The PDK used here is ASAP7 with modified .lib files: the timing, capacitance and power values were changed, while the .lef, .gds and wire RC files are unchanged. All results below are for the modified .lib, and differ from what the original PDK gives.

$ cat config.mk
export PLATFORM = asap7
export DESIGN_NAME = fetch_stage_flat
export DESIGN_NICKNAME = d
export VERILOG_FILES = /design/src/rtl/cpu_pkg.sv /design/src/rtl/fetch_stage_if.sv /design/src/rtl/fetch_stage_ifid_reg.sv /design/src/rtl/fetch_stage.sv /design/src/flat_wrapper.sv
export SDC_FILE = /design/constraint.sdc
export NUM_CORES = 1
export LEC_CHECK = 0
export ABC_AREA = 0
export CAP_MARGIN = 40
export CORE_MARGIN = 3
export CORE_UTILIZATION = 40
export CORNER = TC
export DETAILED_ROUTE_END_ITERATION = 7
export DONT_BUFFER_PORTS = 1
export SLEW_MARGIN = 25
export SYNTH_ARGS = -nofsm -noshare
export SYNTH_HDL_FRONTEND = slang
export SYNTH_SLANG_ARGS = --single-unit
export TC_NLDM_LIB_FILES = /design/modified/asap7sc7p5t_AO_RVT_TT_nldm_211120.lib /design/modified/asap7sc7p5t_INVBUF_RVT_TT_nldm_220122.lib /design/modified/asap7sc7p5t_OA_RVT_TT_nldm_211120.lib /design/modified/asap7sc7p5t_SIMPLE_RVT_TT_nldm_211120.lib /design/modified/asap7sc7p5t_SEQ_RVT_TT_nldm_220123.lib
$ cat constraint.sdc
# times in ps, capacitances in fF
create_clock -name clk -period 610 [get_ports clk]
set_clock_uncertainty 5 [all_clocks]
set_input_delay 30.5 -clock clk [delete_from_list [all_inputs] [get_ports clk]]
set_output_delay 30.5 -clock clk [all_outputs]
set_load 3 [all_outputs]
$ cat src/rtl/cpu_pkg.sv
// Shared CPU pipeline definitions: instruction constants, field slices and the IF/ID payload.
package cpu_pkg;

   localparam int unsigned XLEN             = 32;
   localparam int unsigned WORD_BYTES       = 4;
   localparam int unsigned DEFAULT_SIZE_IM  = 128;
   localparam int unsigned OPCODE_MSB       = 31;
   localparam int unsigned OPCODE_LSB       = 26;

   localparam logic [XLEN-1:0] NOP_INSTR        = 32'h0000_0000;
   localparam logic [XLEN-1:0] DEFAULT_RESET_PC = 32'h0000_0000;

   typedef logic [OPCODE_MSB-OPCODE_LSB:0] opcode_t;

   typedef struct packed {
      logic [XLEN-1:0] instru;
      logic [XLEN-1:0] pc4;
      logic            valid;
   } ifid_t;

   function automatic opcode_t opcode_of(input logic [XLEN-1:0] instr);
      return instr[OPCODE_MSB:OPCODE_LSB];
   endfunction

endpackage

$ cat src/rtl/fetch_stage_if.sv
// Fetch-stage bus: hazard/redirect controls, instruction memory link and IF/ID outputs.
// Perf-counter signals exist only when FETCH_PERF_CNT_EN is defined.
interface fetch_stage_if;
   logic        stall;
   logic        flush;
   logic        branch_taken;
   logic [31:0] branch_target;
   logic        jump;
   logic [31:0] jump_target;
   logic [31:0] im_instru;
   logic [31:0] im_addr;
   logic [31:0] ifid_instru;
   logic [31:0] ifid_pc4;
   logic        ifid_valid;
   logic        fetch_done;
`ifdef FETCH_PERF_CNT_EN
   logic [31:0] perf_fetched;
   logic [31:0] perf_bubbles;

   modport master (
      input  stall, flush, branch_taken, branch_target, jump, jump_target, im_instru,
      output im_addr, ifid_instru, ifid_pc4, ifid_valid, fetch_done, perf_fetched, perf_bubbles
   );
   modport slave (
      output stall, flush, branch_taken, branch_target, jump, jump_target, im_instru,
      input  im_addr, ifid_instru, ifid_pc4, ifid_valid, fetch_done, perf_fetched, perf_bubbles
   );
`else
   modport master (
      input  stall, flush, branch_taken, branch_target, jump, jump_target, im_instru,
      output im_addr, ifid_instru, ifid_pc4, ifid_valid, fetch_done
   );
   modport slave (
      output stall, flush, branch_taken, branch_target, jump, jump_target, im_instru,
      input  im_addr, ifid_instru, ifid_pc4, ifid_valid, fetch_done
   );
`endif
endinterface

$ cat src/rtl/fetch_stage_ifid_reg.sv
// IF/ID pipeline register with hold (stall), squash (flush/redirect) and bubble (fetch window exhausted).
module ifid_reg
   import cpu_pkg::*;
(
   input  logic            clk,
   input  logic            rst,
   input  logic            hold_i,
   input  logic            squash_i,
   input  logic            bubble_i,
   input  logic [XLEN-1:0] instru_i,
   input  logic [XLEN-1:0] pc4_i,
   output ifid_t           ifid_o
);

   ifid_t ifid_q;
   ifid_t ifid_d;

   // Bubble keeps the last pc4; squash clears it as well.
   always_comb begin
      ifid_d = ifid_q;
      if (hold_i) begin
         ifid_d = ifid_q;
      end else if (squash_i) begin
         ifid_d = '{instru: NOP_INSTR, pc4: 32'h0, valid: 1'b0};
      end else if (bubble_i) begin
         ifid_d.instru = NOP_INSTR;
         ifid_d.valid  = 1'b0;
      end else begin
         ifid_d = '{instru: instru_i, pc4: pc4_i, valid: 1'b1};
      end
   end

   always_ff @(posedge clk) begin
      if (rst) begin
         ifid_q <= '{instru: NOP_INSTR, pc4: 32'h0, valid: 1'b0};
      end else begin
         ifid_q <= ifid_d;
      end
   end

   assign ifid_o = ifid_q;

endmodule

$ cat src/rtl/fetch_stage.sv
// IF stage: PC register, next-PC selection and IF/ID capture for the 5-stage MIPS pipeline.
// Optional FETCH_PERF_CNT_EN adds saturating fetched/bubble counters.
module fetch_stage
   import cpu_pkg::*;
#(
   parameter logic [31:0] RESET_PC = DEFAULT_RESET_PC,
   parameter int unsigned SIZE_IM  = DEFAULT_SIZE_IM
) (
   input  logic          clk,
   input  logic          rst,
   fetch_stage_if.master bus
);

   logic [XLEN-1:0] pc_q;
   logic [XLEN-1:0] pc_d;
   logic [XLEN-1:0] pc_plus4;
   logic            fetch_done_c;
   logic            squash_c;
   logic            load_c;
   ifid_t           ifid;

   assign pc_plus4     = pc_q + XLEN'(WORD_BYTES);
   assign fetch_done_c = {2'b00, pc_q[XLEN-1:2]} >= XLEN'(SIZE_IM);
   assign squash_c     = bus.flush | bus.jump | bus.branch_taken;
   assign load_c       = !bus.stall && !squash_c && !fetch_done_c;

   // Stall outranks redirects: ID keeps the redirect asserted until the stall drops.
   always_comb begin
      pc_d = pc_q;
      if (bus.stall) begin
         pc_d = pc_q;
      end else if (bus.jump) begin
         pc_d = {bus.jump_target[XLEN-1:2], 2'b00};
      end else if (bus.branch_taken) begin
         pc_d = {bus.branch_target[XLEN-1:2], 2'b00};
      end else if (!fetch_done_c) begin
         pc_d = pc_plus4;
      end
   end

   always_ff @(posedge clk) begin
      if (rst) begin
         pc_q <= RESET_PC;
      end else begin
         pc_q <= pc_d;
      end
   end

   always_ff @(posedge clk) begin
      if (!rst) begin
         assert (!(bus.jump && bus.branch_taken))
            else $warning("fetch_stage: jump and branch_taken asserted together, jump taken");
      end
   end

   ifid_reg u_ifid_reg (
      .clk      (clk),
      .rst      (rst),
      .hold_i   (bus.stall),
      .squash_i (squash_c),
      .bubble_i (fetch_done_c),
      .instru_i (bus.im_instru),
      .pc4_i    (pc_plus4),
      .ifid_o   (ifid)
   );

   assign bus.im_addr     = pc_q;
   assign bus.fetch_done  = fetch_done_c;
   assign bus.ifid_instru = ifid.instru;
   assign bus.ifid_pc4    = ifid.pc4;
   assign bus.ifid_valid  = ifid.valid;

`ifdef FETCH_PERF_CNT_EN
   logic [XLEN-1:0] perf_fetched_q;
   logic [XLEN-1:0] perf_fetched_d;
   logic [XLEN-1:0] perf_bubbles_q;
   logic [XLEN-1:0] perf_bubbles_d;

   // Bubbles only count edges that actually load a bubble, never held (stalled) edges.
   always_comb begin
      perf_fetched_d = perf_fetched_q;
      perf_bubbles_d = perf_bubbles_q;
      if (load_c && (perf_fetched_q != '1)) begin
         perf_fetched_d = perf_fetched_q + XLEN'(1);
      end
      if (!bus.stall && !load_c && (perf_bubbles_q != '1)) begin
         perf_bubbles_d = perf_bubbles_q + XLEN'(1);
      end
   end

   always_ff @(posedge clk) begin
      if (rst) begin
         perf_fetched_q <= '0;
         perf_bubbles_q <= '0;
      end else begin
         perf_fetched_q <= perf_fetched_d;
         perf_bubbles_q <= perf_bubbles_d;
      end
   end

   assign bus.perf_fetched = perf_fetched_q;
   assign bus.perf_bubbles = perf_bubbles_q;
`else
   logic unused_load;
   assign unused_load = load_c;
`endif

endmodule

$ cat src/flat_wrapper.sv
// flat-port wrapper written by rule: the top's interface ports become plain ports
module fetch_stage_flat import cpu_pkg::*;
#(
   parameter logic [31:0] RESET_PC = DEFAULT_RESET_PC,
   parameter int unsigned SIZE_IM  = DEFAULT_SIZE_IM
)
  (clk, rst, bus_stall, bus_flush, bus_branch_taken, bus_branch_target, bus_jump, bus_jump_target, bus_im_instru, bus_im_addr, bus_ifid_instru, bus_ifid_pc4, bus_ifid_valid, bus_fetch_done);
  fetch_stage_if bus_i ();
  input  logic clk;
  input  logic rst;
  input wire logic [$bits(bus_i.stall)-1:0] bus_stall;
  input wire logic [$bits(bus_i.flush)-1:0] bus_flush;
  input wire logic [$bits(bus_i.branch_taken)-1:0] bus_branch_taken;
  input wire logic [$bits(bus_i.branch_target)-1:0] bus_branch_target;
  input wire logic [$bits(bus_i.jump)-1:0] bus_jump;
  input wire logic [$bits(bus_i.jump_target)-1:0] bus_jump_target;
  input wire logic [$bits(bus_i.im_instru)-1:0] bus_im_instru;
  output wire logic [$bits(bus_i.im_addr)-1:0] bus_im_addr;
  output wire logic [$bits(bus_i.ifid_instru)-1:0] bus_ifid_instru;
  output wire logic [$bits(bus_i.ifid_pc4)-1:0] bus_ifid_pc4;
  output wire logic [$bits(bus_i.ifid_valid)-1:0] bus_ifid_valid;
  output wire logic [$bits(bus_i.fetch_done)-1:0] bus_fetch_done;
  assign bus_i.stall = bus_stall;
  assign bus_i.flush = bus_flush;
  assign bus_i.branch_taken = bus_branch_taken;
  assign bus_i.branch_target = bus_branch_target;
  assign bus_i.jump = bus_jump;
  assign bus_i.jump_target = bus_jump_target;
  assign bus_i.im_instru = bus_im_instru;
  assign bus_im_addr = bus_i.im_addr;
  assign bus_ifid_instru = bus_i.ifid_instru;
  assign bus_ifid_pc4 = bus_i.ifid_pc4;
  assign bus_ifid_valid = bus_i.ifid_valid;
  assign bus_fetch_done = bus_i.fetch_done;
  fetch_stage #(.RESET_PC(RESET_PC), .SIZE_IM(SIZE_IM)) u_core (.clk(clk), .rst(rst), .bus(bus_i));
endmodule
$ cat asap7_excerpts/config.mk
# Excerpt of asap7/config.mk
# The design's config.mk overrides what is set with ?=.
export DONT_USE_CELLS          = *x1p*_ASAP7* *xp*_ASAP7*
export DONT_USE_CELLS          += SDF* ICG*
export IO_PLACER_H             ?= M4
export IO_PLACER_V             ?= M5
export PLACE_DENSITY ?= 0.60
export MIN_ROUTING_LAYER       ?= M2
export MIN_CLK_ROUTING_LAYER   ?= M4
export MAX_ROUTING_LAYER       ?= M7
$ cat asap7_excerpts/tech.lef
# Excerpt of asap7/lef/asap7_tech_1x_201209.lef
LAYER M1
  TYPE ROUTING ;
  DIRECTION VERTICAL ;
  PITCH 0.036 ;
  WIDTH 0.018 ;
END M1
LAYER M2
  TYPE ROUTING ;
  DIRECTION HORIZONTAL ;
  WIDTH 0.018 ;
  PITCH 0.045 0.036 ;
END M2
LAYER M3
  TYPE ROUTING ;
  DIRECTION VERTICAL ;
  PITCH 0.036 ;
  WIDTH 0.018 ;
END M3
LAYER M4
  TYPE ROUTING ;
  DIRECTION HORIZONTAL ;
  PITCH 0.048 ;
  WIDTH 0.024 ;
END M4
LAYER M5
  TYPE ROUTING ;
  DIRECTION VERTICAL ;
  PITCH 0.048 ;
  WIDTH 0.024 ;
END M5
LAYER M6
  TYPE ROUTING ;
  DIRECTION HORIZONTAL ;
  PITCH 0.064 ;
  WIDTH 0.032 ;
END M6
LAYER M7
  TYPE ROUTING ;
  DIRECTION VERTICAL ;
  PITCH 0.064 ;
  WIDTH 0.032 ;
  TYPE ROUTING ;
  DIRECTION VERTICAL ;
END M7
# Excerpt of asap7/lef/asap7sc7p5t_28_R_1x_220121a.lef
SITE asap7sc7p5t
  CLASS CORE ;
  SIZE 0.054 BY 0.270 ;
END asap7sc7p5t
$ cat asap7_excerpts/setRC.tcl
# Excerpt of asap7/setRC.tcl
# Resistance in kohm and capacitance in fF, per um of wire. Final timing uses extracted values instead.
set_layer_rc -layer M2 -resistance 4.62311E-02 -capacitance 1.84542E-01
set_layer_rc -layer M3 -resistance 3.63251E-02 -capacitance 1.53955E-01
set_layer_rc -layer M4 -resistance 2.03083E-02 -capacitance 1.89434E-01
set_layer_rc -layer M5 -resistance 1.93005E-02 -capacitance 1.71593E-01
set_layer_rc -layer M6 -resistance 1.18619E-02 -capacitance 1.76146E-01
set_layer_rc -layer M7 -resistance 1.25311E-02 -capacitance 1.47030E-01
set_wire_rc -signal -resistance 3.23151E-02 -capacitance 1.73323E-01
set_wire_rc -clock -resistance 5.13971E-02 -capacitance 1.44549E-01
$ cat asap7_excerpts/modified/cells.lib
/* modified .lib: these are not the original PDK's values */
/* An excerpt, not the whole library; the values are the modified ones that the flow read. It holds,
   for a selection of cell families, the type with the most instances after synthesis of the first
   run. It also covers part of the worst setup path after layout of the first run. Some of that
   path's arcs have their delay table, with only the index points near the path's slews and loads.
   Where several tables fit an arc's edges, the slowest sets its delay; tables that set no delay on
   this path are left out. Further tables are examples, with their first few index points only. All
   files have the units and conditions of the first. Other cells, attributes and tables are omitted.
   */
/* /design/modified/asap7sc7p5t_AO_RVT_TT_nldm_211120.lib (modified) */
library (asap7sc7p5t_AO_RVT_TT_nldm_211120) {
  delay_model : table_lookup;
  capacitive_load_unit (1,ff);
  leakage_power_unit : "1pW";
  time_unit : "1ps";
  voltage_unit : "1V";
  nom_voltage : 0.7;
  lu_table_template (delay_template_7x7_x1) {
    variable_1 : input_net_transition;
    variable_2 : total_output_net_capacitance;
  }
  cell (AO22x1_ASAP7_75t_R) {
    area : 0.13122;
    leakage_power () {
      value : 108.578;
    }
    pin (Y) {
      direction : output;
      function : "(A1 * A2) + (B1 * B2)";
      max_capacitance : 46.08;
    }
    pin (A1) {
      direction : input;
      capacitance : 0.283697;
    }
    pin (A2) {
      direction : input;
      capacitance : 0.310518;
    }
    pin (B1) {
      direction : input;
      capacitance : 0.301668;
    }
    pin (B2) {
      direction : input;
      capacitance : 0.321816;
    }
  }
  cell (AOI211x1_ASAP7_75t_R) {
    area : 0.17496;
    pin (Y) {
      direction : output;
      function : "(!A1 * !B * !C) + (!A2 * !B * !C)";
      max_capacitance : 46.08;
      timing () {
        related_pin : "B";
        timing_sense : negative_unate;
        timing_type : combinational;
        when : "(!A1 * A2 * !C)";
        cell_rise (delay_template_7x7_x1) {
          index_1 ("5, 10, 20");
          index_2 ("0.72, 1.44");
          values ( \
            "19.5642, 25.9687", \
            "21.4499, 27.8959", \
            "25.2063, 31.7242" \
          );
        }
      }
    }
    pin (A1) {
      direction : input;
      capacitance : 0.624228;
    }
    pin (A2) {
      direction : input;
      capacitance : 0.687844;
    }
    pin (B) {
      direction : input;
      capacitance : 0.669311;
    }
    pin (C) {
      direction : input;
      capacitance : 0.732784;
    }
  }
}
/* /design/modified/asap7sc7p5t_INVBUF_RVT_TT_nldm_220122.lib (modified) */
library (asap7sc7p5t_INVBUF_RVT_TT_nldm_211120) {
  lu_table_template (delay_template_7x7_x1) {
    variable_1 : input_net_transition;
    variable_2 : total_output_net_capacitance;
  }
  power_lut_template (power_template_7x7_x1) {
    variable_1 : input_transition_time;
    variable_2 : total_output_net_capacitance;
  }
  cell (BUFx2_ASAP7_75t_R) {
    area : 0.0729;
    leakage_power () {
      value : 95.4982;
    }
    pin (Y) {
      direction : output;
      function : "A";
      max_capacitance : 92.16;
      timing () {
        related_pin : "A";
        timing_sense : positive_unate;
        timing_type : combinational;
        cell_rise (delay_template_7x7_x1) {
          index_1 ("20, 40, 80");
          index_2 ("1.44, 2.88, 5.76");
          values ( \
            "36.1986, 41.5894, 51.4022", \
            "45.0354, 50.5952, 60.5103", \
            "57.0101, 62.7354, 72.7224" \
          );
        }
      }
    }
    pin (A) {
      direction : input;
      capacitance : 0.528936;
    }
  }
  cell (INVx1_ASAP7_75t_R) {
    area : 0.04374;
    leakage_power () {
      value : 31.2069;
    }
    pin (Y) {
      direction : output;
      function : "!A";
      max_capacitance : 46.08;
      timing () {
        related_pin : "A";
        timing_sense : negative_unate;
        timing_type : combinational;
        cell_rise (delay_template_7x7_x1) {
          index_1 ("5, 10, 20");
          index_2 ("0.72, 1.44");
          values ( \
            "8.28858, 11.8095", \
            "10.4392, 13.9391", \
            "13.9118, 18.3223" \
          );
        }
      }
      internal_power () {
        related_pin : "A";
        rise_power (power_template_7x7_x1) {
          index_1 ("5, 10");
          index_2 ("0.72, 1.44, 2.88");
          values ( \
            "0.109418, 0.112281, 0.114215", \
            "0.104613, 0.107314, 0.108141" \
          );
        }
      }
    }
    pin (A) {
      direction : input;
      capacitance : 0.663323;
    }
  }
}
/* /design/modified/asap7sc7p5t_OA_RVT_TT_nldm_211120.lib (modified) */
library (asap7sc7p5t_OA_RVT_TT_nldm_211120) {
  lu_table_template (delay_template_7x7_x1) {
    variable_1 : input_net_transition;
    variable_2 : total_output_net_capacitance;
  }
  cell (OA211x2_ASAP7_75t_R) {
    area : 0.11664;
    pin (Y) {
      direction : output;
      function : "(A1 * B * C) + (A2 * B * C)";
      max_capacitance : 92.16;
      timing () {
        related_pin : "A1";
        timing_sense : positive_unate;
        timing_type : combinational;
        cell_fall (delay_template_7x7_x1) {
          index_1 ("5, 10");
          index_2 ("1.44, 2.88");
          values ( \
            "57.9997, 65.2494", \
            "60.2138, 67.4091" \
          );
        }
      }
    }
    pin (A1) {
      direction : input;
      capacitance : 0.380712;
    }
    pin (A2) {
      direction : input;
      capacitance : 0.403188;
    }
    pin (B) {
      direction : input;
      capacitance : 0.307173;
    }
    pin (C) {
      direction : input;
      capacitance : 0.315474;
    }
  }
  cell (OA21x2_ASAP7_75t_R) {
    area : 0.10206;
    leakage_power () {
      value : 126.254;
    }
    pin (Y) {
      direction : output;
      function : "(A1 * B) + (A2 * B)";
      max_capacitance : 92.16;
    }
    pin (A1) {
      direction : input;
      capacitance : 0.432654;
    }
    pin (A2) {
      direction : input;
      capacitance : 0.456215;
    }
    pin (B) {
      direction : input;
      capacitance : 0.44667;
    }
  }
}
/* /design/modified/asap7sc7p5t_SIMPLE_RVT_TT_nldm_211120.lib (modified) */
library (asap7sc7p5t_SIMPLE_RVT_TT_nldm_211120) {
  lu_table_template (delay_template_7x7_x1) {
    variable_1 : input_net_transition;
    variable_2 : total_output_net_capacitance;
  }
  power_lut_template (power_template_7x7_x1) {
    variable_1 : input_transition_time;
    variable_2 : total_output_net_capacitance;
  }
  cell (AND2x2_ASAP7_75t_R) {
    area : 0.08748;
    leakage_power () {
      value : 164.765;
    }
    pin (Y) {
      direction : output;
      function : "(A * B)";
      max_capacitance : 92.16;
      timing () {
        related_pin : "B";
        timing_sense : positive_unate;
        timing_type : combinational;
        cell_fall (delay_template_7x7_x1) {
          index_1 ("10, 20, 40, 80");
          index_2 ("1.44, 2.88");
          values ( \
            "23.5956, 27.1428", \
            "27.7846, 31.3088", \
            "35.1492, 38.7957", \
            "45.522, 49.4068" \
          );
        }
      }
      internal_power () {
        related_pin : "B";
        rise_power (power_template_7x7_x1) {
          index_1 ("5, 10");
          index_2 ("1.44, 2.88, 5.76");
          values ( \
            "0.243385, 0.254403, 0.265686", \
            "0.238684, 0.249581, 0.261123" \
          );
        }
      }
    }
    pin (A) {
      direction : input;
      capacitance : 0.526825;
    }
    pin (B) {
      direction : input;
      capacitance : 0.573691;
    }
  }
  cell (NAND2x1_ASAP7_75t_R) {
    area : 0.08748;
    leakage_power () {
      value : 77.5502;
    }
    pin (Y) {
      direction : output;
      function : "(!A) + (!B)";
      max_capacitance : 46.08;
      timing () {
        related_pin : "A";
        timing_sense : negative_unate;
        timing_type : combinational;
        cell_rise (delay_template_7x7_x1) {
          index_1 ("5, 10, 20");
          index_2 ("0.72, 1.44, 2.88");
          values ( \
            "17.0184, 21.8797, 31.3614", \
            "19.8317, 24.8526, 34.3026", \
            "25.8311, 30.7574, 40.3245" \
          );
        }
      }
    }
    pin (A) {
      direction : input;
      capacitance : 0.910968;
    }
    pin (B) {
      direction : input;
      capacitance : 0.911105;
    }
  }
  cell (NOR2x1_ASAP7_75t_R) {
    area : 0.08748;
    leakage_power () {
      value : 67.2915;
    }
    pin (Y) {
      direction : output;
      function : "(!A * !B)";
      max_capacitance : 46.08;
      timing () {
        related_pin : "A";
        timing_sense : negative_unate;
        timing_type : combinational;
        cell_rise (delay_template_7x7_x1) {
          index_1 ("5, 10, 20");
          index_2 ("0.72, 1.44, 2.88");
          values ( \
            "16.808, 21.8891, 31.8988", \
            "19.5311, 24.6522, 34.7139", \
            "23.8545, 29.553, 39.6687" \
          );
        }
      }
    }
    pin (A) {
      direction : input;
      capacitance : 1.08147;
    }
    pin (B) {
      direction : input;
      capacitance : 1.09855;
    }
  }
  cell (OR3x1_ASAP7_75t_R) {
    area : 0.08748;
    leakage_power () {
      value : 68.1627;
    }
    pin (Y) {
      direction : output;
      function : "(A) + (B) + (C)";
      max_capacitance : 46.08;
    }
    pin (A) {
      direction : input;
      capacitance : 0.550103;
    }
    pin (B) {
      direction : input;
      capacitance : 0.514348;
    }
    pin (C) {
      direction : input;
      capacitance : 0.514614;
    }
  }
  cell (OR5x1_ASAP7_75t_R) {
    area : 0.11664;
    pin (Y) {
      direction : output;
      function : "(A) + (B) + (C) + (D) + (E)";
      max_capacitance : 46.08;
      timing () {
        related_pin : "B";
        timing_sense : positive_unate;
        timing_type : combinational;
        cell_fall (delay_template_7x7_x1) {
          index_1 ("40, 80, 160");
          index_2 ("1.44, 2.88, 5.76");
          values ( \
            "90.026, 102.482, 122.892", \
            "103.655, 116.581, 137.37", \
            "123.76, 136.666, 157.935" \
          );
        }
      }
    }
    pin (A) {
      direction : input;
      capacitance : 0.480495;
    }
    pin (B) {
      direction : input;
      capacitance : 0.43679;
    }
    pin (C) {
      direction : input;
      capacitance : 0.435246;
    }
    pin (D) {
      direction : input;
      capacitance : 0.435831;
    }
    pin (E) {
      direction : input;
      capacitance : 0.470528;
    }
  }
  cell (TIELOx1_ASAP7_75t_R) {
    area : 0.04374;
    leakage_power () {
      value : 1.47348;
    }
    pin (L) {
      direction : output;
      function : "0";
    }
  }
  cell (XNOR2x2_ASAP7_75t_R) {
    area : 0.16038;
    leakage_power () {
      value : 149.018;
    }
    pin (Y) {
      direction : output;
      function : "(A * B) + (!A * !B)";
      max_capacitance : 92.16;
      timing () {
        related_pin : "A";
        timing_sense : positive_unate;
        timing_type : combinational;
        when : "B";
        cell_rise (delay_template_7x7_x1) {
          index_1 ("5, 10, 20");
          index_2 ("1.44, 2.88");
          values ( \
            "27.0364, 31.5991", \
            "28.4619, 33.024", \
            "31.2375, 35.7845" \
          );
        }
      }
    }
    pin (A) {
      direction : input;
      capacitance : 0.710038;
    }
    pin (B) {
      direction : input;
      capacitance : 0.686454;
    }
  }
}
/* /design/modified/asap7sc7p5t_SEQ_RVT_TT_nldm_220123.lib (modified) */
library (asap7sc7p5t_SEQ_RVT_TT_nldm_220123) {
  lu_table_template (delay_template_7x7) {
    variable_1 : input_net_transition;
    variable_2 : total_output_net_capacitance;
  }
  power_lut_template (passive_power_template_7x1) {
    variable_1 : input_transition_time;
  }
  cell (DFFHQNx1_ASAP7_75t_R) {
    area : 0.2916;
    leakage_power () {
      value : 209.061;
    }
    pin (QN) {
      direction : output;
      function : "IQN";
      max_capacitance : 46.08;
      timing () {
        related_pin : "CLK";
        timing_sense : non_unate;
        timing_type : rising_edge;
        cell_fall (delay_template_7x7) {
          index_1 ("40, 80");
          index_2 ("1.44, 2.88, 5.76");
          values ( \
            "63.107, 71.6696, 84.4744", \
            "71.0756, 79.6429, 92.4556" \
          );
        }
      }
    }
    pin (CLK) {
      direction : input;
      capacitance : 0.498473;
      internal_power () {
        when : "(!D * !QN)";
        fall_power (passive_power_template_7x1) {
          index_1 ("5, 10, 20");
          values ( \
            "0.642697, 0.638854, 0.632247" \
          );
        }
      }
    }
    pin (D) {
      direction : input;
      capacitance : 0.586763;
    }
    ff (IQN,IQNN) {
      clocked_on : "CLK";
      next_state : "!D";
    }
  }
}
The following results are with the modified .lib, not the original.
## After elaboration in Yosys (flattened, before gate mapping)

Index checks and enable logic that the tools add are counted.

| cells by class | value |
|---|---|
| $add $sub $neg | 1 |
| $mul | 0 |
| divide/modulo/power cells | 0 |
| $lt $le $gt $ge | 1 |
| eq/ne operators | 2 |
| shifts and indexed selects | 0 |
| multiplexer cells | 6 |
| bitwise operators | 3 |
| reductions and logical operators | 2 |

Operators by type and width:

| kind | number |
|---|---|
| two-way mux 32 bit | 4 |
| two-way mux 65 bit | 1 |
| adder 32 x 3 -> 32 bit (second input constant) | 1 |
| greater-or-equal comparator 30 x 8 -> 1 bit (second input constant) | 1 |
| AND reduction 2 bit | 2 |
| inequality test 3 bit (second input constant) | 1 |
| inequality test 2 bit (second input constant) | 1 |
| bitwise OR 1 bit | 2 |
| two-way mux 1 bit | 1 |
| inverter 1 bit | 1 |

| word-level totals | value |
|---|---|
| register bits | 97 |
| bits in latches | 0 |
| bits in writable memories | 0 |
| ROM bits | 0 |
| input bits | 102 |
| memories | 0 |

## Logic depth before layout (Yosys ltp)

Gate-level depths: netlist of the first run.

| logic depth | value |
|---|---|
| word-level depth | 4 |
| mapped depth | 9 |
| mapped depth without buffers | 7 |

## Modules after synthesis

Synthesis of the first run repeated with hierarchy kept, for this count alone.

| second synthesis, totals | value |
|---|---|
| cells, all modules | 738 |
| area total of the unflattened synthesis | 84.272 um^2 |

Modules (own cells, without submodules):

| module | instances | cells each | area an instance (um^2) | seq. area each (um^2) |
|---|---|---|---|---|
| ifid_reg | 1 | 388 | 45.038 | 18.954 |
| fetch_stage | 1 | 350 | 39.235 | 8.748 |

## Worst setup path after synthesis of the first run

OpenSTA, ideal clock, no wires.

| path | value |
|---|---|
| path type | register -> register |
| start | reg u_core.pc_q[5], in the netlist u_core.bus.im_addr[5] |
| end | reg u_core.pc_q[24], in the netlist u_core.bus.im_addr[24] |
| setup time | 6.4 ps |
| data arrival time | 535.1 ps |
| path slack | 63.5 ps |
| stages on the path, launching flop included | 10 |
| buffers on the path | 3 |
| clock period less this slack | 546.5 ps |
| path through | DFFHQNx1 > OR5x1 > BUFx6f > OR4x1 > BUFx6f > OR3x1 > OR3x1 > AO221x1 > AO32x1 > BUFx3 |

| on the way | value |
|---|---|
| longest elaborated chain between the ends | 4 |

RTL lines:

| item | RTL line | source |
|---|---|---|
| start, declared | fetch_stage.sv:14 | `logic [XLEN-1:0] pc_q;` |
| start signal, assigned | fetch_stage.sv:45 | `pc_q <= pc_d;` |
| adder 32 x 3 -> 32 bit | fetch_stage.sv:22 | `assign pc_plus4 = pc_q + XLEN'(WORD_BYTES);` |
| two-way mux 32 bit | fetch_stage.sv:36 | `end else if (!fetch_done_c) begin` |
| two-way mux 32 bit | fetch_stage.sv:34 | `end else if (bus.branch_taken) begin` |
| two-way mux 32 bit | fetch_stage.sv:32 | `end else if (bus.jump) begin` |

Several ways; a longest one is shown, not always the timed one. The select of a mux whose other input is x is not followed.
A chain may end at the register's enable or synchronous reset.

## Worst setup path after layout of the first run

| path | value |
|---|---|
| start | reg u_core.pc_q[3], in the netlist u_core.bus.im_addr[3] |
| end | reg u_core.pc_q[28], in the netlist u_core.bus.im_addr[28] |

The elaborated chain is that of the path after synthesis.

## Cells and area after synthesis of the first run, for the excerpt's cell types

Instances and area:

| cell | number | total area (um^2) |
|---|---|---|
| INVx1 | 101 | 4.418 |
| DFFHQNx1 | 93 | 27.119 |
| AND2x2 | 62 | 5.424 |
| BUFx2 | 46 | 3.353 |
| AO22x1 | 32 | 4.199 |
| OA21x2 | 28 | 2.858 |
| NOR2x1 | 27 | 2.362 |
| OA211x2 | 25 | 2.916 |
| OR3x1 | 22 | 1.925 |
| NAND2x1 | 18 | 1.575 |
| XNOR2x2 | 9 | 1.443 |
| AOI211x1 | 3 | 0.525 |
| OR5x1 | 3 | 0.350 |
| TIELOx1 | 1 | 0.044 |
| other types (22) | 95 | 10.862 |
| total | 565 | 69.372 |

## Cell delays on the worst setup path of the routed design of the first run

With extracted wires. A load is pins plus wire; the timer also models wire resistance, so a delay can differ from the table's value at that load.

| start of the path | value |
|---|---|
| path type | register -> register |
| clock arrival at the launching flip-flop | 118.6 ps |

Arcs:

| cell | arc | edges | wire delay to the input (ps) | slew at the input (ps) | fanout | load capacitance (fF) | arc delay (ps) | arrival at the output (ps) |
|---|---|---|---|---|---|---|---|---|
| DFFHQNx1 | CLK->QN | rise->fall | 0.0 | 54.6 | 5 | 3.92 | 79.1 | 197.7 |
| OR5x1 | B->Y | fall->fall | 0.3 | 44.4 | 4 | 3.05 | 105.1 | 303.1 |
| OR4x1 | B->Y | fall->fall | 0.5 | 57.9 | 9 | 7.25 | 124.3 | 427.9 |
| OR3x1 | C->Y | fall->fall | 0.7 | 104.0 | 1 | 0.73 | 73.1 | 501.8 |
| AND2x2 | B->Y | fall->fall | 0.1 | 23.2 | 1 | 0.51 | 26.7 | 528.5 |
| OA211x2 | A1->Y | fall->fall | 0.0 | 9.4 | 1 | 0.69 | 56.2 | 584.7 |
| BUFx2 | A->Y | fall->fall | 0.1 | 29.6 | 1 | 0.76 | 41.5 | 626.3 |
| AOI211x1 | B->Y | fall->rise | 0.1 | 12.9 | 1 | 0.64 | 21.8 | 648.2 |
| BUFx2 | A->Y | rise->rise | 0.1 | 51.4 | 1 | 0.67 | 45.4 | 693.7 |

| at the end point | value |
|---|---|
| data arrival time | 693.8 ps |
| required time | 708.9 ps |
| path slack | 15.1 ps |

The following results are with the modified .lib, not the original.
==> metrics.md, run 1 <==
| Metric | Value |
|---|---|
| R2R Path Start | u_core.bus.im_addr[3] |
| Final WS setup | 15.15 ps |
| Via-to-Cell Ratio | between 6 and 7 |
| DP HPWL | 1637 um |
| Final instance area | between 80 and 90 um2 |
| RSZ-0062 raised after global routing | no |
| DRC Markers | 0 |
| Worst R2R Path Depth | 8 |
| Die area | 367.5 um2 |
| Clock buffer depth | 2 |
| Worst-Margin Slew | 218.8 ps |
| Pleak | 62.76 nW |
| Top cells by area, synth | DFFHQNx1, AND2x2, INVx1, AO22x1, BUFx2 |
| Initial Util | 41.66% |
| Setup bufs post-CTS | 0 |
| I/O Buffers | 0 |
| Clk Latency, worst-skew pair | 119 ps |
| Vias in the first global route | 5104 |
| Reg2reg setup slack | approximately 15 ps |
| TNS Setup | 0 ps |
| Rel. slew slack | 31.62% |
| Root Driver | BUFx4 |
| Hold depth | 2 |
| Top cell type's share of synthesized area | 39.09% |
| Max-slew violations | 0 |
| Fin. Hold Viols | 0 |
| IO Pins | 200 |
| Hold Crit Class | input port to flop |
| Die Ht | 19.17 um |
| Area leader, netlist | DFFHQNx1 |
| Register area share after synthesis | 39.09% |
| WL/cell | about 2.8 um |
| Synthesized area | 69.37 um2 |
| Total length of routed wires | 2244 um |
| Synth Warn # | 1 |
| Global route total overflow | 0 |
| Worst VDD drop | 1717 uV |
| Antenna cells | 0 |
| Highest clock rate | 1.681 GHz |
| Reg2reg end | u_core.bus.im_addr[28] |
| Cells after DPL | 611 |
| Status | finished, final reports clean |
| CTS tree | built |
| Crit share post-route | between 90% and 100% |
| Synth-to-Final Area Change | 21.12% |
| First-pass GRT wire length | 3132 um |
| Library cells used by synthesis | 36 |
| WHS Endpoint | u_core.u_ifid_reg.ifid_o[27] |
| Antenna-violating nets left | 0 |
| WP data required | 709 ps |
| CORE AREA | 166.5 um2 |
| Final core utilization | 50.46% |
| Largest net degree at the start of global routing | 41 |
| Setup slack after placement | 60.22 ps |
| Critical path launch point type | flop |
| HP Start | rst |
| Worst-path fanout max | 9 |
| MaxCap Viol Count | 0 |
| Mapped Cells | 565 |
| GRT Resource Usage Total | 6.991% |
| Cell Area, Placed | 68.61 um2 |
| Vias | 5565 |
| Sink Count | 93 |
| Critical path class | flop to flop |
| CTS buffer count | 9 |
| Worst hold slack | 8.923 ps |
| Design Power | 403.3 uW |
| Drt initial violations | between 100 and 150 |
| Pwr dens | ~4800 mW/mm2 |
| CP Capture Type | flop |
| Site Rows | 47 |
| CTS H-tree lvls | 3 |
| Mapped Avg Cell Area | 0.1228 um2 |
| Final nets | 812 |
| First-pass detailed-route iteration total | 4 |
| Fin crit period | 594.9 ps |
| Clk pin slew, worst setup/hold paths | about 55 ps |
| Filler instances | 822 |
| Setup violators final | 0 |
| GPL Wtd Cong | 0.5549 |
| Die width | roughly 19 um |
| Layout Cells excl Fill | 809 |
| Crit path DAT | around 690 ps |
| Share of layout cells above drive strength 1 | 47.69% |
| Synthesized flop and latch total | 93 |
[placed cells by master, fill, tap and decap left out, types with 3 or more instances in the layout]
master	netlist	routed
AND2x2	62	62
AND3x1	3	3
AND4x1	6	6
AO21x1	20	20
AO221x1	6	6
AO22x1	32	32
AO32x1	4	4
AOI211x1	3	3
AOI21x1	4	4
AOI22x1	3	3
BUFx2	46	182
BUFx4	0	9
DFFHQNx1	93	93
INVx1	101	100
NAND2x1	18	18
NOR2x1	27	27
OA211x2	25	25
OA21x2	28	28
OAI21x1	8	8
OAI22x1	7	7
OR2x2	5	5
OR3x1	22	22
OR4x1	9	9
OR4x2	4	4
OR5x1	3	3
TIELOx1	1	4
XNOR2x2	9	9
[metal layers]
metal / vias to the layer above / global-route usage, % / wire [um]
M7: - / 0 / 0
M6: 0 / 0 / 0
M5: 0 / 3.947 / 243
M4: 128 / 6.032 / 363
M3: 432 / 12.88 / 949
M2: 2856 / 11.86 / 688
M1: 2149 / - / -
[flip-flops by register name (all words and copies together), names as in the netlist]
register and flops:
u_core.bus.im_addr 30, u_core.u_ifid_reg.ifid_o 63
[synthesized netlist by cell type]
cell      instances
INVx1           101
AO221x1           6
AO22x1           32
AO21x1           20
OR2x2             5
BUFx4f            1
AND3x1            3
BUFx5             1
OR3x1            22
OR4x2             4
OR4x1             9
OA22x2            1
BUFx2            46
OA211x2          25
OAI22x1           7
OA31x2            1
AO222x2           2
OA21x2           28
OAI21x1           8
OA222x2           1
DFFHQNx1         93
TIELOx1           1
AO32x1            4
NAND2x1          18
AOI221x1          1
BUFx3             5
AND4x1            6
NAND3x1           1
OR5x1             3
NOR2x1           27
AND2x2           62
AOI22x1           3
AOI211x1          3
XNOR2x2           9
AOI21x1           4
BUFx6f            2
[worst max-delay path by stage]
stage          slack, ps  cells after the start                endpoint                   from
2_1_floorplan         63                      9  u_core.bus.im_addr[24]  u_core.bus.im_addr[5]
3_3_place_gp          62                      6  u_core.bus.im_addr[17]  u_core.bus.im_addr[5]
3_5_place_dp          60                      6  u_core.bus.im_addr[17]  u_core.bus.im_addr[5]
4_1_cts               22                      8  u_core.bus.im_addr[28]  u_core.bus.im_addr[5]
5_1_grt                3                      8  u_core.bus.im_addr[28]  u_core.bus.im_addr[5]
6_report              15                      8  u_core.bus.im_addr[28]  u_core.bus.im_addr[3]
[cell type report]
type | instances | area [um2] | share of cell area [%]
inverters | 101 | 4.432 | 5.275
clock inverters | 7 | 1.225 | 1.458
repair buffers | 186 | 13.94 | 16.59
well taps | 94 | 2.741 | 3.262
clock buffers | 9 | 0.9185 | 1.093
tie cells | 4 | 0.1750 | 0.2082
multi-input cells | 315 | 33.48 | 39.84
flip-flops and latches | 93 | 27.12 | 32.27
[power by group]
part,leakage [nW],total (mW),switching [mW],internal [mW]
registers,18.7,0.213,0.00605,0.207
logic,42.7,0.0698,0.0307,0.0391
clock network,1.38,0.121,0.0757,0.0451
total,62.8,0.403,0.112,0.291
[repair_timing]
item / 4_1_cts / 5_1_grt
gates resized for setup: 0 / 0
hold buffers: 127 / 55
hold endpoints to repair: 71 / 28
[worst max-delay path, stage by stage (launching register included)]
cell and delay [ps]:
DFFHQNx1 79, OR5x1 105, OR4x1 124, OR3x1 73, AND2x2 27, OA211x2 56, BUFx2 42, AOI211x1 22
BUFx2 45
[cells by family after synthesis]
group | count (synthesis) | share of synthesized area, %
AO/OA/AOI/OAI | 146 | 25.28
other | 1 | 0.06305
XOR/XNOR | 9 | 2.081
buffers and inverters | 156 | 12.59
AND/OR/NAND/NOR | 160 | 20.89
flip-flops | 93 | 39.09
(Power assumes the default switching activity.)
==> inputs of run 2 (changes only) <==
- SLEW_MARGIN: 25 -> not set
- clock period: 610 -> 640 ps (I/O delays scaled with it)
The following results are with the modified .lib, not the original.
==> metrics.md, run 2 (synthesis results as in run 1) <==
| Metric | Value |
|---|---|
| Status | finished, final reports clean |
| Site Rows | 47 (unchanged) |
| Reg2reg setup slack | 34 ps (+18 ps) |
| I/O Buffers | 0 (unchanged) |
| Seq pwr share | 53.6% (+0.9 points) |
| CTS H-tree lvls | 3 (unchanged) |
| Max-slew violations | 0 (unchanged) |
| Total length of routed wires | 2262 um (+0.80%) |
| CTS tree | built |
| Die width | 19.17 um (unchanged) |
| Vias | 5647 (+1.5%) |
| Die area | 367.5 um2 (unchanged) |
| Worst-path fanout max | 9 (unchanged) |
| Critical path class | flop to flop |
| R2R Path Start | u_core.bus.im_addr[5] |
| Via-to-Cell Ratio | 7.050 (+2.5%) |
| Max FFs per register | 63 (unchanged) |
| Power share of the clock group | 29.4% (-0.5 points) |
| First-pass detailed-route iteration total | 4 (unchanged) |
| Critical path endpoint | u_core.bus.im_addr[23] |
| RSZ-0062 raised after global routing | no |
| CP Capture Type | flop |
| Commonest non-fill, non-tap cell in the layout | BUFx2 |
| Global route total overflow | 0 (unchanged) |
| Layout Cells excl Fill | 801 (-0.99%) |
| Final core utilization | 49.83% (-0.63 points) |
| Commonest non-fill, non-tap cells in the layout | BUFx2, INVx1, DFFHQNx1, AND2x2, AO22x1 |
| Pleak | 61.71 nW (-1.7%) |
| DP HPWL | 1615 um (-1.4%) |
| DRC Markers | 0 (unchanged) |
| MaxCap Viol Count | 0 (unchanged) |
| GRT Resource Usage Total | 7.033% (+0.042 points) |
| Share of layout cells above drive strength 1 | 47.10% (-0.59 points) |
| Final nets | 804 (-0.99%) |
| Crit share post-route | 94.75% (-2.8 points) |
| Sink Count | 93 (unchanged) |
| P_sw | 104.4 uW (-7.2%) |
| Worst-Margin Slew | 263.0 ps (+44.15 ps) |
| CTS buffer count | 9 (unchanged) |
| WL/cell | 2.824 um (+1.8%) |
| Gate power share | 16.9% (-0.4 points) |
| Setup bufs post-CTS | 0 (unchanged) |
| Root Driver | BUFx4 |
| P_int | 274.1 uW (-5.7%) |
| CTS resizes | 0 (unchanged) |
| Cell Area, Placed | 68.03 um2 (-0.85%) |
| Largest net degree at the start of global routing | 69 (+68%) |
| Worst R2R Path Depth | 8 (unchanged) |
| Fin. Hold Viols | 0 (unchanged) |
| GPL Wtd Cong | 0.5584 (+0.63%) |
| Final instance area | 82.97 um2 (-1.2%) |
| Vias in the first global route | 5165 (+1.2%) |
| Initial Util | 41.66% (unchanged) |
| Reg2reg end | u_core.bus.im_addr[23] |
| Final WS setup | 33.60 ps (+18.46 ps) |
| TNS Setup | 0 ps (unchanged) |
| WP data required | 739 ps (+30 ps) |
| Clock buffer depth | 2 (unchanged) |
| Synth-to-Final Area Change | 19.61% |
| Worst setup startpoint | u_core.bus.im_addr[5] |
| Clk pin slew, worst setup/hold paths | 51 ps (-3 ps) |
| Die Ht | 19.17 um (unchanged) |
| Drt initial violations | 177 (+75%) |
| Worst VDD drop | 1178 uV (-31%) |
| First-pass GRT wire length | 3145 um (+0.42%) |
| Antenna cells | 0 (unchanged) |
| Antenna-violating nets left | 0 (unchanged) |
| Hold Crit Class | input port to flop |
| IO Pins | 200 (unchanged) |
| Design Power | 378.6 uW (-6.1%) |
| Setup slack after placement | 104.7 ps (+44.50 ps) |
| Critical path launch point type | flop |
| Worst hold slack | 5.470 ps (-3.453 ps) |
| Sw frac | 27.57% (-0.31 points) |
| Crit path DAT | 705 ps (+11 ps) |
| Cells after DPL | 608 (-0.49%) |
| CORE AREA | 166.5 um2 (unchanged) |
| Fin crit period | 606.4 ps (+11.54 ps) |
| Setup violators final | 0 (unchanged) |
| Pwr dens | 4563 mW/mm2 (-4.9%) |
| Clk Latency, worst-skew pair | 117 ps (-2 ps) |
| Rel. slew slack | 17.82% (-14 points) |
| HP Start | bus_jump_target[22] |
| Highest clock rate | 1.649 GHz (-1.9%) |
==> run 2: cell types whose count changed in the layout (fill, tap and decap cells not counted) <==
cell,change
BUFx2,-5
INVx3,+1
INVx8,-1
BUFx12f,-1
INVx2,+1
INVx4,-1
BUFx12,-1
BUFx3,-1
==> run 2: what timing repair did <==
item                                    4_1_cts  5_1_grt
hold buffers                                126       51
endpoints found under the setup margin        0        0
endpoints found under the hold margin        64       27
==> run 2: routing by layer <==
metal / track usage [%] / vias to the layer above / routed length (um)
M1: - / 2133 / -
M2: 11.97 / 2930 / 686
M3: 12.86 / 459 / 972
M4: 5.904 / 125 / 390
M5: 4.229 / 0 / 213
M6: 0 / 0 / 0
M7: 0 / - / 0
==> run 2: power groups by stage <==
stage | Combinational (mW) | Sequential, mW | Clock, mW
after floorplan | 0.0494 | 0.210 | 0
after global placement | 0.0446 | 0.212 | 0
after detailed placement | 0.0449 | 0.212 | 0
after CTS | 0.0561 | 0.203 | 0.113
after global routing | 0.0672 | 0.203 | 0.119
final | 0.0640 | 0.203 | 0.111
==> run 2: worst min-delay path by stage <==
| stage | end | slack (ps) | depth (start not counted) |
|---|---|---|---|
| final | u_core.bus.im_addr[22] | 5 | 3 |
| after global placement | u_core.bus.im_addr[4] | 32 | 1 |
| after detailed placement | u_core.bus.im_addr[4] | 32 | 1 |
| after floorplan | u_core.bus.im_addr[29] | 55 | 2 |
| after CTS | u_core.bus.im_addr[21] | -51 | 2 |
| after global routing | u_core.bus.im_addr[22] | 1 | 3 |
==> run 2: worst max-delay path, cell delays in order, from the launching register on <==
cell and delay [ps]:
DFFHQNx1 74, OR5x1 99, OR4x1 120, OR4x2 105
OAI21x1 29, AO222x2 51, BUFx2 34, OA21x2 37
BUFx2 36
==> run 2: cell type report <==
type | count | area, um2
Fill cell | 878 | 83.54
Multi-Input combinational cell | 315 | 33.48
Sequential cell | 93 | 27.12
Timing Repair Buffer | 178 | 12.99
Inverter | 101 | 4.432
Tap cell | 94 | 2.741
Clock inverter | 7 | 1.123
Clock buffer | 9 | 0.9185
Tie cell | 4 | 0.1750
==> inputs of run 3 (changes only) <==
- CORE_MARGIN: 3 -> not set
- GPL_TIMING_DRIVEN: not set -> 0
The following results are with the modified .lib, not the original.
==> metrics.md, run 3 (synthesis results as in run 1) <==
| Metric | Value |
|---|---|
| Via-to-Cell Ratio | 6.761 (-4.1%) |
| WL/cell | 2.327 um (-18%) |
| Clock buffer depth | 2 (unchanged) |
| Fin. Hold Viols | 0 (unchanged) |
| R2R Path Start | u_core.bus.im_addr[5] |
| CORE AREA | 170.1 um2 (+2.1%) |
| Vias | 5659 (+0.21%) |
| Setup violators final | 0 (unchanged) |
| First-pass detailed-route iteration total | 3 (-1) |
| Pwr dens | 4454 mW/mm2 (-2.4%) |
| Vias in the first global route | 5555 (+7.6%) |
| Rel. slew slack | 73.16% (+55 points) |
| Hold Crit Class | input port to flop |
| Max FFs per register | 63 (unchanged) |
| Largest net degree at the start of global routing | 18 (-74%) |
| Layout Cells excl Fill | 837 (+4.5%) |
| Share of layout cells above drive strength 1 | 49.39% (+2.3 points) |
| Commonest non-fill, non-tap cell in the layout | BUFx2 |
| Cell Area, Placed | 72.30 um2 (+6.3%) |
| Die width | 15.17 um (-21%) |
| Clk Latency, worst-skew pair | 117 ps (about the same) |
| Crit path DAT | 722 ps (+18 ps) |
| CTS H-tree lvls | 3 (unchanged) |
| TNS Setup | 0 ps (unchanged) |
| Critical path class | flop to flop |
| Worst-Margin Slew | 85.89 ps (-177.1 ps) |
| WP data required | 738 ps (about the same) |
| CTS tree | built |
| Worst hold slack | 5.620 ps (+0.1504 ps) |
| Total length of routed wires | 1948 um (-14%) |
| RSZ-0062 raised after global routing | no |
| CP peak stage delay | 94 ps (-26 ps) |
| Worst VDD drop | 1494 uV (+27%) |
| Status | finished, final reports clean |
| GPL Wtd Cong | 0.5628 (+0.79%) |
| Setup slack after placement | 71.77 ps (-32.96 ps) |
| CP Capture Type | flop |
| Cells after DPL | 664 (+9.2%) |
| First-pass GRT wire length | 2922 um (-7.1%) |
| Global route total overflow | 0 (unchanged) |
| CTS buffer count | 9 (unchanged) |
| Final nets | 838 (+4.2%) |
| Antenna-violating nets left | 0 (unchanged) |
| Drt initial violations | 103 (-42%) |
| Slowest CP cell | OR5x1 |
| Worst setup startpoint | u_core.bus.im_addr[5] |
| MaxCap Viol Count | 0 (unchanged) |
| Initial Util | 40.79% (-0.87 points) |
| Die area | 230.1 um2 (-37%) |
| Site Rows | 48 (+2.1%) |
| Max-slew violations | 0 (unchanged) |
| Antenna cells | 0 (unchanged) |
| DRC Markers | 0 (unchanged) |
| HP Start | bus_jump_target[3] |
| Highest clock rate | 1.602 GHz (-2.9%) |
| Worst-path fanout max | 9 (unchanged) |
| Synth-to-Final Area Change | 24.00% |
| Sequence of cells on the critical path | OR5x1 -> BUFx6f -> OR4x1 -> BUFx6f -> OR4x2 -> OAI21x1 -> AO222x2 -> BUFx2 -> OA21x2 -> BUFx2 |
| Clk pin slew, worst setup/hold paths | 52 ps (about the same) |
| Final WS setup | 15.80 ps (-17.80 ps) |
| Final instance area | 86.02 um2 (+3.7%) |
| GRT Resource Usage Total | 10.25% (+3.2 points) |
| IO Pins | 200 (unchanged) |
| DP HPWL | 1430 um (-11%) |
| Fin crit period | 624.2 ps (+17.80 ps) |
| Critical path launch point type | flop |
| Die Ht | 15.17 um (-21%) |
| I/O Buffers | 0 (unchanged) |
| Pleak | 64.81 nW (+5.0%) |
| Root Driver | BUFx4 |
| Commonest non-fill, non-tap cells in the layout | BUFx2, INVx1, DFFHQNx1, AND2x2, AO22x1 |
| Sink Count | 93 (unchanged) |
| Crit share post-route | 97.53% (+2.8 points) |
[run 3: path summary, 6_finish.rpt]
check / to / slack, ps / cells after the start
max: u_core.bus.im_addr[23] / 16 / 10
min: u_core.bus.im_addr[3] / 6 / 3
max reg2reg: u_core.bus.im_addr[23] / 16 / 10
min reg2reg: u_core.u_ifid_reg.ifid_o[12] / 64 / 1
[run 3: timing repair]
item / 4_1_cts / 5_1_grt
endpoints found under the hold margin: 60 / 10
setup buffers: 0 / 2
hold buffers: 137 / 18
setup endpoints to repair: 0 / 1
resized for setup: 0 / 0
[run 3: cell type report]
class	count	area, um2
Clock buffer	9	0.9185
Buffer	55	4.316
Inverter	101	4.418
Sequential cell	93	27.12
Fill cell	888	84.04
Clock inverter	7	1.327
Timing Repair Buffer	157	11.47
Tie cell	4	0.1750
Multi-Input combinational cell	315	33.48
Tap cell	96	2.799
[run 3: layer usage]
layer,track usage (%),wire (um),vias to the layer above
M1,-,-,2201
M2,20.32,666,2923
M3,21.28,920,416
M4,4.796,249,119
M5,3.555,111,0
M6,0,0,0
M7,0,0,-
[run 3: where the power goes]
part	switching [mW]	internal [mW]	total [mW]
Combinational	0.0307	0.0393	0.0700
Sequential	0.00585	0.197	0.203
Clock	0.0685	0.0418	0.110
Total	0.105	0.278	0.383
[run 3: worst max-delay path, delay by kind of cell (launching register included)]
kind | cells | cell delay (ps)
buf+inv | 4 | 157
simple gates | 3 | 252
flops | 1 | 74
compound gates | 3 | 118
[run 3: metrics by stage]
stage	utilization, %	total power [mW]
2_1_floorplan	-	0.2597
3_3_place_gp	42.52	0.2670
3_5_place_dp	42.52	0.2675
4_1_cts	49.71	0.3820
5_1_grt	50.58	0.3939
6_report	50.58	0.3832
